### src/rtl/icache_refill_ctrl.sv
// Refill controller and arbiter that sits between two per-core instruction caches and one shared memory read port.
// Optional feature: define FILL_SHARE_EN so that one memory read fills both caches when both cores miss on the same aligned word.
module icache_refill_ctrl #(
    parameter int          WIDTH   = 8,
    parameter int          MEM_LAT = 2,
    parameter logic [31:0] NOP     = 32'h20000000
) (
    input  logic             i_clk,
    input  logic             i_rst_n,
    input  logic             i_miss0,
    input  logic [WIDTH-1:0] i_adr0,
    input  logic             i_miss1,
    input  logic [WIDTH-1:0] i_adr1,
    output logic             o_mem_req,
    output logic [WIDTH-1:0] o_mem_adr,
    input  logic [31:0]      i_mem_rdata,
    output logic             o_fill0,
    output logic             o_fill1,
    output logic [WIDTH-1:0] o_fill_adr,
    output logic [31:0]      o_fill_data,
    output logic             o_stall0,
    output logic             o_stall1,
    output logic             o_busy
);

    typedef enum logic [1:0] {
        S_IDLE,
        S_REQ,
        S_WAIT,
        S_FILL
    } state_t;

    localparam logic [3:0]       LAT        = 4'(MEM_LAT);
    localparam logic [WIDTH-1:0] ALIGN_MASK = ~(WIDTH'(3));

    state_t           r_state;
    logic [3:0]       r_cnt;
    logic             r_gnt;
    logic             r_lastGnt;
    logic [WIDTH-1:0] r_reqAdr;
    logic             r_memReq;
    logic [WIDTH-1:0] r_memAdr;
    logic             r_fill0;
    logic             r_fill1;
    logic [WIDTH-1:0] r_fillAdr;
    logic [31:0]      r_fillData;
    logic             r_busy;

    logic [WIDTH-1:0] w_alignAdr0;
    logic [WIDTH-1:0] w_alignAdr1;
    logic             w_anyMiss;
    logic             w_gntNext;
    logic [WIDTH-1:0] w_reqAdrNext;
    logic             w_shareHit;

    assign w_alignAdr0  = i_adr0 & ALIGN_MASK;
    assign w_alignAdr1  = i_adr1 & ALIGN_MASK;
    assign w_anyMiss    = i_miss0 | i_miss1;
    // On a tie the core that was not served last wins; otherwise the lone requester.
    assign w_gntNext    = (i_miss0 & i_miss1) ? ~r_lastGnt : i_miss1;
    assign w_reqAdrNext = w_gntNext ? w_alignAdr1 : w_alignAdr0;

`ifdef FILL_SHARE_EN
    assign w_shareHit = r_gnt ? (i_miss0 & (w_alignAdr0 == r_reqAdr))
                              : (i_miss1 & (w_alignAdr1 == r_reqAdr));
`else
    assign w_shareHit = 1'b0;
`endif

    always_ff @(posedge i_clk) begin
        if (!i_rst_n) begin
            r_state    <= S_IDLE;
            r_cnt      <= 4'd0;
            r_gnt      <= 1'b0;
            r_lastGnt  <= 1'b1;
            r_reqAdr   <= '0;
            r_memReq   <= 1'b0;
            r_memAdr   <= '0;
            r_fill0    <= 1'b0;
            r_fill1    <= 1'b0;
            r_fillAdr  <= '0;
            r_fillData <= NOP;
            r_busy     <= 1'b0;
        end else begin
            r_memReq <= 1'b0;
            r_fill0  <= 1'b0;
            r_fill1  <= 1'b0;
            case (r_state)
                S_IDLE: begin
                    if (w_anyMiss) begin
                        r_gnt    <= w_gntNext;
                        r_reqAdr <= w_reqAdrNext;
                        r_memAdr <= w_reqAdrNext;
                        r_memReq <= 1'b1;
                        r_busy   <= 1'b1;
                        r_state  <= S_REQ;
                    end
                end
                S_REQ: begin
                    r_cnt   <= LAT;
                    r_state <= S_WAIT;
                end
                S_WAIT: begin
                    r_cnt <= r_cnt - 4'd1;
                    // A count of one means this edge closes the data-valid cycle.
                    if (r_cnt == 4'd1) begin
                        r_fillData <= i_mem_rdata;
                        r_fillAdr  <= r_reqAdr;
                        r_fill0    <= ~r_gnt | w_shareHit;
                        r_fill1    <= r_gnt | w_shareHit;
                        r_state    <= S_FILL;
                    end
                end
                S_FILL: begin
                    r_lastGnt  <= r_gnt;
                    r_fillData <= NOP;
                    r_busy     <= 1'b0;
                    r_state    <= S_IDLE;
                end
                default: begin
                    r_state <= S_IDLE;
                end
            endcase
        end
    end

    assign o_mem_req   = r_memReq;
    assign o_mem_adr   = r_memAdr;
    assign o_fill0     = r_fill0;
    assign o_fill1     = r_fill1;
    assign o_fill_adr  = r_fillAdr;
    assign o_fill_data = r_fillData;
    assign o_busy      = r_busy;
    // A core stays stalled until its own service has drained, even if it withdrew the miss.
    assign o_stall0    = i_miss0 | (r_busy & ~r_gnt);
    assign o_stall1    = i_miss1 | (r_busy & r_gnt);

endmodule

### config.mk
export PLATFORM = ihp-sg13g2
export DESIGN_NAME = icache_refill_ctrl
export DESIGN_NICKNAME = d
export VERILOG_FILES = /design/src/rtl/icache_refill_ctrl.sv
export SDC_FILE = /design/constraint.sdc
export NUM_CORES = 1
export LEC_CHECK = 0
export BUFFER_PORTS_ARGS = -buffer_cell sg13g2_buf_2
export CAP_MARGIN = 15
export CELL_PAD_IN_SITES_DETAIL_PLACEMENT = 1
export CELL_PAD_IN_SITES_GLOBAL_PLACEMENT = 1
export CORE_MARGIN = 20
export CORE_UTILIZATION = 39
export DETAILED_ROUTE_END_ITERATION = 10
export HOLD_SLACK_MARGIN = 0.1
export PLACE_DENSITY_LB_ADDON = 0.1
export SYNTH_ARGS = -nofsm -noshare
export SYNTH_HDL_FRONTEND = slang
export SYNTH_SLANG_ARGS = --single-unit
### constraint.sdc
create_clock -name i_clk -period 1.3 [get_ports i_clk]
set_clock_uncertainty 0.15 [all_clocks]
set_input_delay 0.13 -clock i_clk [delete_from_list [all_inputs] [get_ports i_clk]]
set_output_delay 0.13 -clock i_clk [all_outputs]
set_load 0.02 [all_outputs]
== Word-level counts from Yosys, hierarchy flattened ==
Index checks and enable logic that the tools add are counted.
Word-level totals
  register bits: 60
  latch bits: 0
  memory bits (writable): 0
  ROM bits: 0
  output and inout port bits: 54
  memories kept: 0
Operators by class
  add/subtract/negate cells: 1
  multiply operators: 0
  div/mod/pow operators: 0
  magnitude comparators: 0
  equality and inequality tests: 6
  shift operators: 0
  muxes and demuxes: 11
  bitwise logic cells: 8
  reductions and logical operators: 11
Operator list (number)
  $pmux 32 s2: 1
  $mux 32: 1
  $reduce_and 2->1: 6
  $mux 8: 1
  $pmux 2 s4: 1
  $pmux 4 s2: 1
  $reduce_bool 2->1: 3
  $eq 2x2->1 const B: 2
  $eq 4x1->1 const B: 1
  $mux 2: 2
  $ne 2x2->1 const B: 2
  $sub 4x1->4 const B: 1
  $and 1x1->1: 3
  $mux 1: 3
  $or 1x1->1: 3
  $reduce_and 3->1: 1
  $eq 2x1->1 const B: 1
  $logic_not 2->1: 1
  $not 1->1: 2
  $pmux 1 s2: 1

== Longest topological paths before layout ==
Gate-level depths: netlist of the first run.
  depth after elaboration: 3
  mapped depth: 6
  mapped depth without buffers: 3

== Worst setup path before layout of the first run ==
OpenSTA, ideal clock, no wires.
  kind: register to register
  from: register r_cnt[1]
  to: register r_fillData[0], in the netlist o_fill_data[0]
  arrival time: 0.753 ns
  path slack: 0.276 ns
  stages on the path, launching flop included: 6
  period minus slack after synthesis: 1.024 ns
  cells stage by stage: dfrbpq_1 or3_1 buf_4 nor2_2 buf_8 o21ai_1
Between the ends
  word-level cells in the longest chain between the ends: 3
RTL lines
  start: declaration: line 37  | logic [3:0] r_cnt;
  start signal: assignment: line 104  | r_cnt <= r_cnt - 4'd1;
  $eq 4x1->1: line 106  | if (r_cnt == 4'd1) begin
  $ne 2x2->1 (no line)
  $reduce_and 2->1 (no line)
  end signal: assignment: line 107  | r_fillData <= i_mem_rdata;
  end: declaration: line 46  | logic [31:0] r_fillData;
Every way passes these cells.
A chain may end at the register's enable or synchronous reset.

== Final worst setup path of the first run ==
  from: register r_lastGnt
  to: register r_memAdr[2], in the netlist o_mem_adr[2]
Between the ends
  word-level cells in the longest chain between the ends: 3
RTL lines
  start: declaration: line 39  | logic r_lastGnt;
  start signal: assignment: line 115  | r_lastGnt <= r_gnt;
  $not 1->1: line 60  | assign w_gntNext = (i_miss0 & i_miss1) ? ~r_lastGnt : i_miss1;
  $mux 1: line 60
  $mux 8: line 61  | assign w_reqAdrNext = w_gntNext ? w_alignAdr1 : w_alignAdr0;
  end signal: assignment: line 93  | r_memAdr <= w_reqAdrNext;
  end: declaration: line 42  | logic [WIDTH-1:0] r_memAdr;
Every way passes these cells.

==> results of run 1 <==
==> state kept, by name, indices dropped and copies added (netlist names) <==
signal / cells
r_cnt: 4
o_mem_adr: 6
r_gnt: 1
o_fill_adr: 6
r_lastGnt: 1
o_fill_data: 32
o_fill1: 1
o_busy: 1
o_fill0: 1
r_state: 2
o_mem_req: 1
==> cell type report <==
cell class / count / area share
Sequential cell: 56 / 0.364
Clock buffer: 9 / 0.0173
Multi-Input combinational cell: 192 / 0.256
Inverter: 12 / 0.00891
Tie cell: 60 / 0.0578
Timing Repair Buffer: 196 / 0.295
==> cell families (layout without fill, tap and decap cells) <==
kind of cell | after synthesis | count (layout)
buf+inv | 49 | 217
simple gates | 83 | 83
mux | 1 | 1
compound gates | 106 | 106
xor+xnor | 2 | 2
other cells | 2 | 60
flops | 56 | 56
==> per-stage QoR <==
step | TNS [ns] | worst slack [ns] | instances | utilization | hold slack, ns
final | 0 | 0.0608 | 525 | 0.602 | 0.136
after global routing | -0.0175 | -0.00947 | 525 | 0.602 | 0.129
after CTS | 0 | 0.0360 | 524 | 0.600 | 0.138
after detailed placement | 0 | 0.0771 | 465 | 0.524 | 0.143
after global placement | 0 | 0.115 | 465 | 0.524 | 0.139
after floorplan | 0 | 0.276 | 357 | - | 0.0807
==> worst max path at each step <==
stage	startpoint	end	slack (ns)	cells past startpoint
floorplan	r_cnt[1]$_SDFFE_PN0P_	o_fill_data[0]$_SDFFE_PN0P_	0.28	5
global placement	r_cnt[1]$_SDFFE_PN0P_	o_fill_data[2]$_SDFFE_PN0P_	0.12	4
detailed placement	r_cnt[1]$_SDFFE_PN0P_	o_fill_data[2]$_SDFFE_PN0P_	0.08	5
CTS	r_state[0]$_SDFFE_PN0P_	o_fill_data[14]$_SDFFE_PN0P_	0.04	5
global route	r_cnt[1]$_SDFFE_PN0P_	o_fill_data[30]$_SDFFE_PN0P_	-0.009	5
finish	r_lastGnt$_SDFFE_PN1P_	o_mem_adr[2]$_SDFFE_PN0P_	0.06	4
==> worst reg2reg max path, stage delays in order, from the launching register on <==
cell	delay, ns
dfrbpq_1	0.21
and2_2	0.16
o21ai_1	0.07
dlygate4sd3_1	0.39
a221oi_1	0.12
==> cell usage in the layout (no fill, tap or decap), drive strengths merged <==
cell,instances
buf,155
dlygate4sd3,49
and2,10
nor2,7
nor2b,4
or2,3
nor4,1
xnor2,2
nand2b,1
dlygate4sd2,1
mux2,1
nor3,1
nand4,40
dfrbpq,56
nand2,6
o21ai,78
a21o,4
tiehi,56
tielo,4
a22oi,1
a221oi,12
inv,12
nand3,6
a21oi,11
or3,1
nand3b,3
==> what timing repair did <==
item	CTS	global route
setup buffers	0	2
resized for setup	0	6
setup endpoints to repair	0	16
hold endpoints to repair	44	0
hold buffers	50	0
==> where the power goes <==
part	internal, mW	switching [mW]
Clock	0.256	0.360
Combinational	0.370	0.460
Sequential	2.46	0.0633
Total	3.09	0.883
==> metal layers <==
metal	vias to the layer above	track usage
Metal1	1529	-
Metal2	1307	0.201
Metal3	50	0.106
Metal4	0	0.000961
Metal5	-	0
==> qor.csv, run 1 <==
metric,value,unit
wl on Metal2,7550,µm
Setup-failing EPs final,0,
"Avg Cell Area, Syn",17.2,µm²
WL final,13300,µm
fraction of layout cells with a size suffix above 1,0.242,
placed inst area,6570,µm²
RD Place Congestion,0.564,
relative slew slack,0.904,
die area,24000,µm²
P per Cell Area,527,nW/µm²
row count,29,
CP max FO,6,
Max clock buf depth,2,
Starting Density,0.410,
Final period util,0.953,
drc violations,0,
Hold Crit Class,in -> reg,
Synth Instances,299,
Synth top area share,0.534,
multi-input logic area,1930,µm²
crit-path max cell delay,0.39,ns
max cap viols,0,
multiplexer share of the synthesized area,0.00353,
register area,2750,µm²
root buf cell,buf_4,
crit path capture type,register,
vias in the first global route,3034,
Metal4 WL,243,µm
Die Height,155,µm
pin slew with the least headroom to its limit,0.240,ns
status,"finished, final reports clean",
FF-to-FF path depth,4,
Fin. Hold Viols,0,
simple-gate portion of the synthesized area,0.162,
main area contributors after synthesis,"dfrbpq_1 53%, o21ai_1 14%, nand4_1 8.5%",
Total GRT Usage,0.0740,
IO Count,106,
CTS Buf Count,9,
complex-gate fraction of the synthesized area,0.203,
hold path endpoint,r_gnt$_SDFFE_PN0P_,
IO buf count,97,
Crit Path Class,reg -> reg,
nets,579,
"CTS clk-pin slew, worst paths",0.05,ns
max-fanout violation count,0,
fmax,0.807,GHz
Post-synth top cells,"78 x o21ai_1, 56 x dfrbpq_1, 40 x nand4_1",
"delay-heaviest family, CP",buffers and inverters,
area added between synthesis and finish,46.6,%
CTS tree,built,
clock sink count,56,
#FFs+latches synth,56,
sequential area share after synthesis,0.534,
routed vias/inst,5.50,
leakage power,308,nW
Post-Syn Area,5140,µm²
WP data arrival,1.19,ns
total power,3.97,mW
Antenna Nets Post-Route,0,
"count leader, synth",o21ai_1,
hpwl dp,9850,µm
TAP cells,0,
synth unique cells,29,
grt total ovfl,0,
final slew viol count,0,
Die X,155,µm
first-pass GRT wire length,20200,µm
top sig layer,Metal4,
core area,12500,µm²
DR pass1 iterations,4,
Ys Warns,1,
largest net degree at the start of global routing,9,
R2R Setup Slk,0.06,ns
crit start category,register,
via count,2886,
1st-iter DRT viols,149,
worst path cell trace,and2_2 -> o21ai_1 -> dlygate4sd3_1 -> a221oi_1,
H-tree depth,3,
Final Instance Area,7540,µm²
fillcell total,862,
"Clk Latency, worst-skew pair",0.24,ns
hold wc startpoint,i_miss1,
"Min Clock Period, post-route",1.24,ns
initial antenna violation count,0,
Buffers & Inverters on Critical Path,1,
DR WL Metal3,5450,µm
Critical Path RT,1.25,ns
WL per Instance,25.2,µm
CP max-delay cell,dlygate4sd3_1,
r2r endpoint,o_mem_adr[2]$_SDFFE_PN0P_,
Inserted Diodes,0,
Yosys top cell by area,dfrbpq_1,
Hold Path Cell Cnt,3,
largest family of logic cells by synthesized area,compound AO/OA/AOI/OAI gates,
xor/xnor cell area share of the yosys netlist,0.00565,
FF-to-FF Start,r_lastGnt$_SDFFE_PN1P_,
dominant synthesized flop cell,dfrbpq_1,
Max IR drop VDD,8.45,mV
Note: power is estimated with default switching activity, not from simulation.
==> inputs of run 2 (changes only) <==
- ABC_AREA: default -> 1
- CELL_PAD_IN_SITES_GLOBAL_PLACEMENT: 1 -> 2
- CORE_UTILIZATION: 39 -> 32
- SKIP_CTS_REPAIR_TIMING: default -> 1
==> qor.csv, run 2 <==
metric,value,unit,change
status,"finished, final reports clean",,
crit start category,input port,,
CTS tree,built,,
Critical Path End,r_gnt$_SDFFE_PN0P_,,
crit path capture type,register,,
Antenna Nets Post-Route,0,,unchanged
1st-iter DRT viols,69,,-54%
hpwl dp,9380,µm,-4.7%
Post-Syn Area,5040,µm²,-1.9%
r2r endpoint,o_fill_data[5]$_SDFFE_PN0P_,,
final slew viol count,0,,unchanged
Fin. Hold Viols,0,,unchanged
via count,2590,,-10%
final std cells w/o fill,529,,+0.76%
Starting Density,0.333,,-0.0776
Critical Path RT,1.26,ns,about the same
"count leader, synth",nand2_1,,
pin slew with the least headroom to its limit,0.281,ns,+0.0406 ns
Post-synth top cells,"59 x nand2_1, 56 x dfrbpq_1, 41 x nand3_1",,
nets,583,,+0.69%
largest net degree at the start of global routing,9,,unchanged
CP max FO,6,,unchanged
area added between synthesis and finish,42.8,%,
FF-to-FF path depth,7,,+3
"Min Clock Period, post-route",1.27,ns,+0.0332 ns
die area,27400,µm²,+14%
Synth Instances,307,,+2.7%
WL per Instance,23.1,µm,-8.4%
grt total ovfl,0,,unchanged
fmax,0.786,GHz,-2.6%
TAP cells,0,,unchanged
Synth top area share,0.544,,+0.0102
Final period util,0.979,,+0.0255
relative slew slack,0.888,,-0.0162
IO buf count,97,,unchanged
DR pass1 iterations,4,,unchanged
H-tree depth,3,,unchanged
"Clk Latency, worst-skew pair",0.24,ns,about the same
core area,15200,µm²,+21%
drc violations,0,,unchanged
dominant synthesized flop cell,dfrbpq_1,,
fraction of layout cells with a size suffix above 1,0.242,,about the same
WL final,12200,µm,-7.7%
sequential area share after synthesis,0.544,,+0.0102
Setup-failing EPs final,0,,unchanged
FF-to-FF Start,r_cnt[3]$_SDFFE_PN0P_,,
CTS Buf Count,9,,unchanged
Hold Crit Class,in -> reg,,
max cap viols,0,,unchanged
IO Count,106,,unchanged
#FFs+latches synth,56,,unchanged
RD Place Congestion,0.505,,-11%
routed vias/inst,4.90,,-11%
crit path from,i_miss1,,
WP data arrival,1.23,ns,+0.04 ns
Max IR drop VDD,6.59,mV,-22%
Total GRT Usage,0.0577,,-0.0164
Ys Warns,1,,unchanged
synth unique cells,22,,-24%
most frequent cells in the layout,"103 x buf_2, 59 x nand2_1, 56 x dfrbpq_1, 56 x tiehi, 49 x dlygate4sd3_1",,
Max clock buf depth,2,,unchanged
leakage power,490,nW,+59%
max-fanout violation count,0,,unchanged
placed inst area,6270,µm²,-4.5%
root buf cell,buf_4,,
"CTS clk-pin slew, worst paths",0.05,ns,about the same
Crit Path Class,in -> reg,,
placed cell count,471,,+1.3%
Die Height,166,µm,+6.9%
R2R Setup Slk,0.14,ns,+0.08 ns
initial antenna violation count,0,,unchanged
first-pass GRT wire length,17600,µm,-13%
main area contributors after synthesis,"dfrbpq_1 54%, nand2_1 8.5%, nand3_1 7.4%",,
Inserted Diodes,0,,unchanged
"Avg Cell Area, Syn",16.4,µm²,-4.4%
P per Cell Area,491,nW/µm²,-6.8%
Die X,166,µm,+6.9%
Final Instance Area,7200,µm²,-4.4%
row count,32,,+10%
"commonest non-fill, non-tap cell in the layout",buf_2,,
vias in the first global route,2722,,-10%
Yosys top cell by area,dfrbpq_1,,
Largest register FFs,32,,unchanged
clock sink count,56,,unchanged
-- run 2: through the flow --
| stage | power [mW] | hold slack (ns) | setup TNS, ns | util | worst slack [ns] |
|---|---|---|---|---|---|
| final | 3.54 | 0.119 | 0 | 0.475 | 0.0276 |
| after global placement | 2.86 | 0.123 | 0 | 0.414 | 0.0988 |
| after floorplan | 2.73 | 0.0828 | 0 | - | 0.375 |
| after detailed placement | 2.86 | 0.130 | 0 | 0.414 | 0.0841 |
| after global routing | 3.69 | 0.127 | -0.00560 | 0.475 | -0.00560 |
| after CTS | 3.48 | -0.109 | 0 | 0.423 | 0.113 |
-- run 2: power breakdown --
part | total (mW) | switching, mW | internal, mW
logic | 0.484 | 0.255 | 0.229
registers | 2.43 | 0.0314 | 2.40
clock network | 0.622 | 0.366 | 0.256
-- run 2: logic make-up after synthesis --
family	after synthesis	share of synthesized area
simple gates	183	0.315
flops	56	0.544
buf+inv	47	0.103
compound gates	19	0.0360
other cells	2	0.00288
-- run 2: final cells by class --
| cell class | count | area [µm²] |
|---|---|---|
| fillers | 1091 | 7950 |
| multi-input cells | 202 | 1770 |
| tie cells | 60 | 435 |
| repair buffers | 182 | 2000 |
| clock buffers | 9 | 131 |
| flip-flops and latches | 56 | 2740 |
| inverters | 20 | 125 |
-- run 2: layer usage --
layer | GRT usage | wire length, µm | vias to the layer above
Metal1 | - | - | 1448
Metal2 | 0.139 | 6840 | 1131
Metal3 | 0.0962 | 5370 | 11
Metal4 | 0 | 26 | 0
Metal5 | 0 | 0 | -
-- run 2: worst max-delay path, cell delays in order --
cell and delay, ns:
dlygate4sd3_1 0.35, buf_2 0.08, inv_1 0.04, a21oi_2 0.10, dlygate4sd3_1 0.40, nand2_1 0.05
a21oi_1 0.08
-- run 2: worst min path at each step --
stage	startpoint	to	slack, ns	depth (start not counted)
after floorplan	i_mem_rdata[29]	o_fill_data[29]$_SDFFE_PN1P_	0.08	2
after global placement	r_gnt$_SDFFE_PN0P_	o_fill0$_SDFF_PN0_	0.12	1
after detailed placement	r_gnt$_SDFFE_PN0P_	o_fill0$_SDFF_PN0_	0.13	1
after CTS	i_mem_rdata[4]	o_fill_data[4]$_SDFFE_PN0P_	-0.11	3
after global routing	i_rst_n	o_mem_req$_SDFF_PN0_	0.13	4
final	i_rst_n	o_mem_req$_SDFF_PN0_	0.12	4
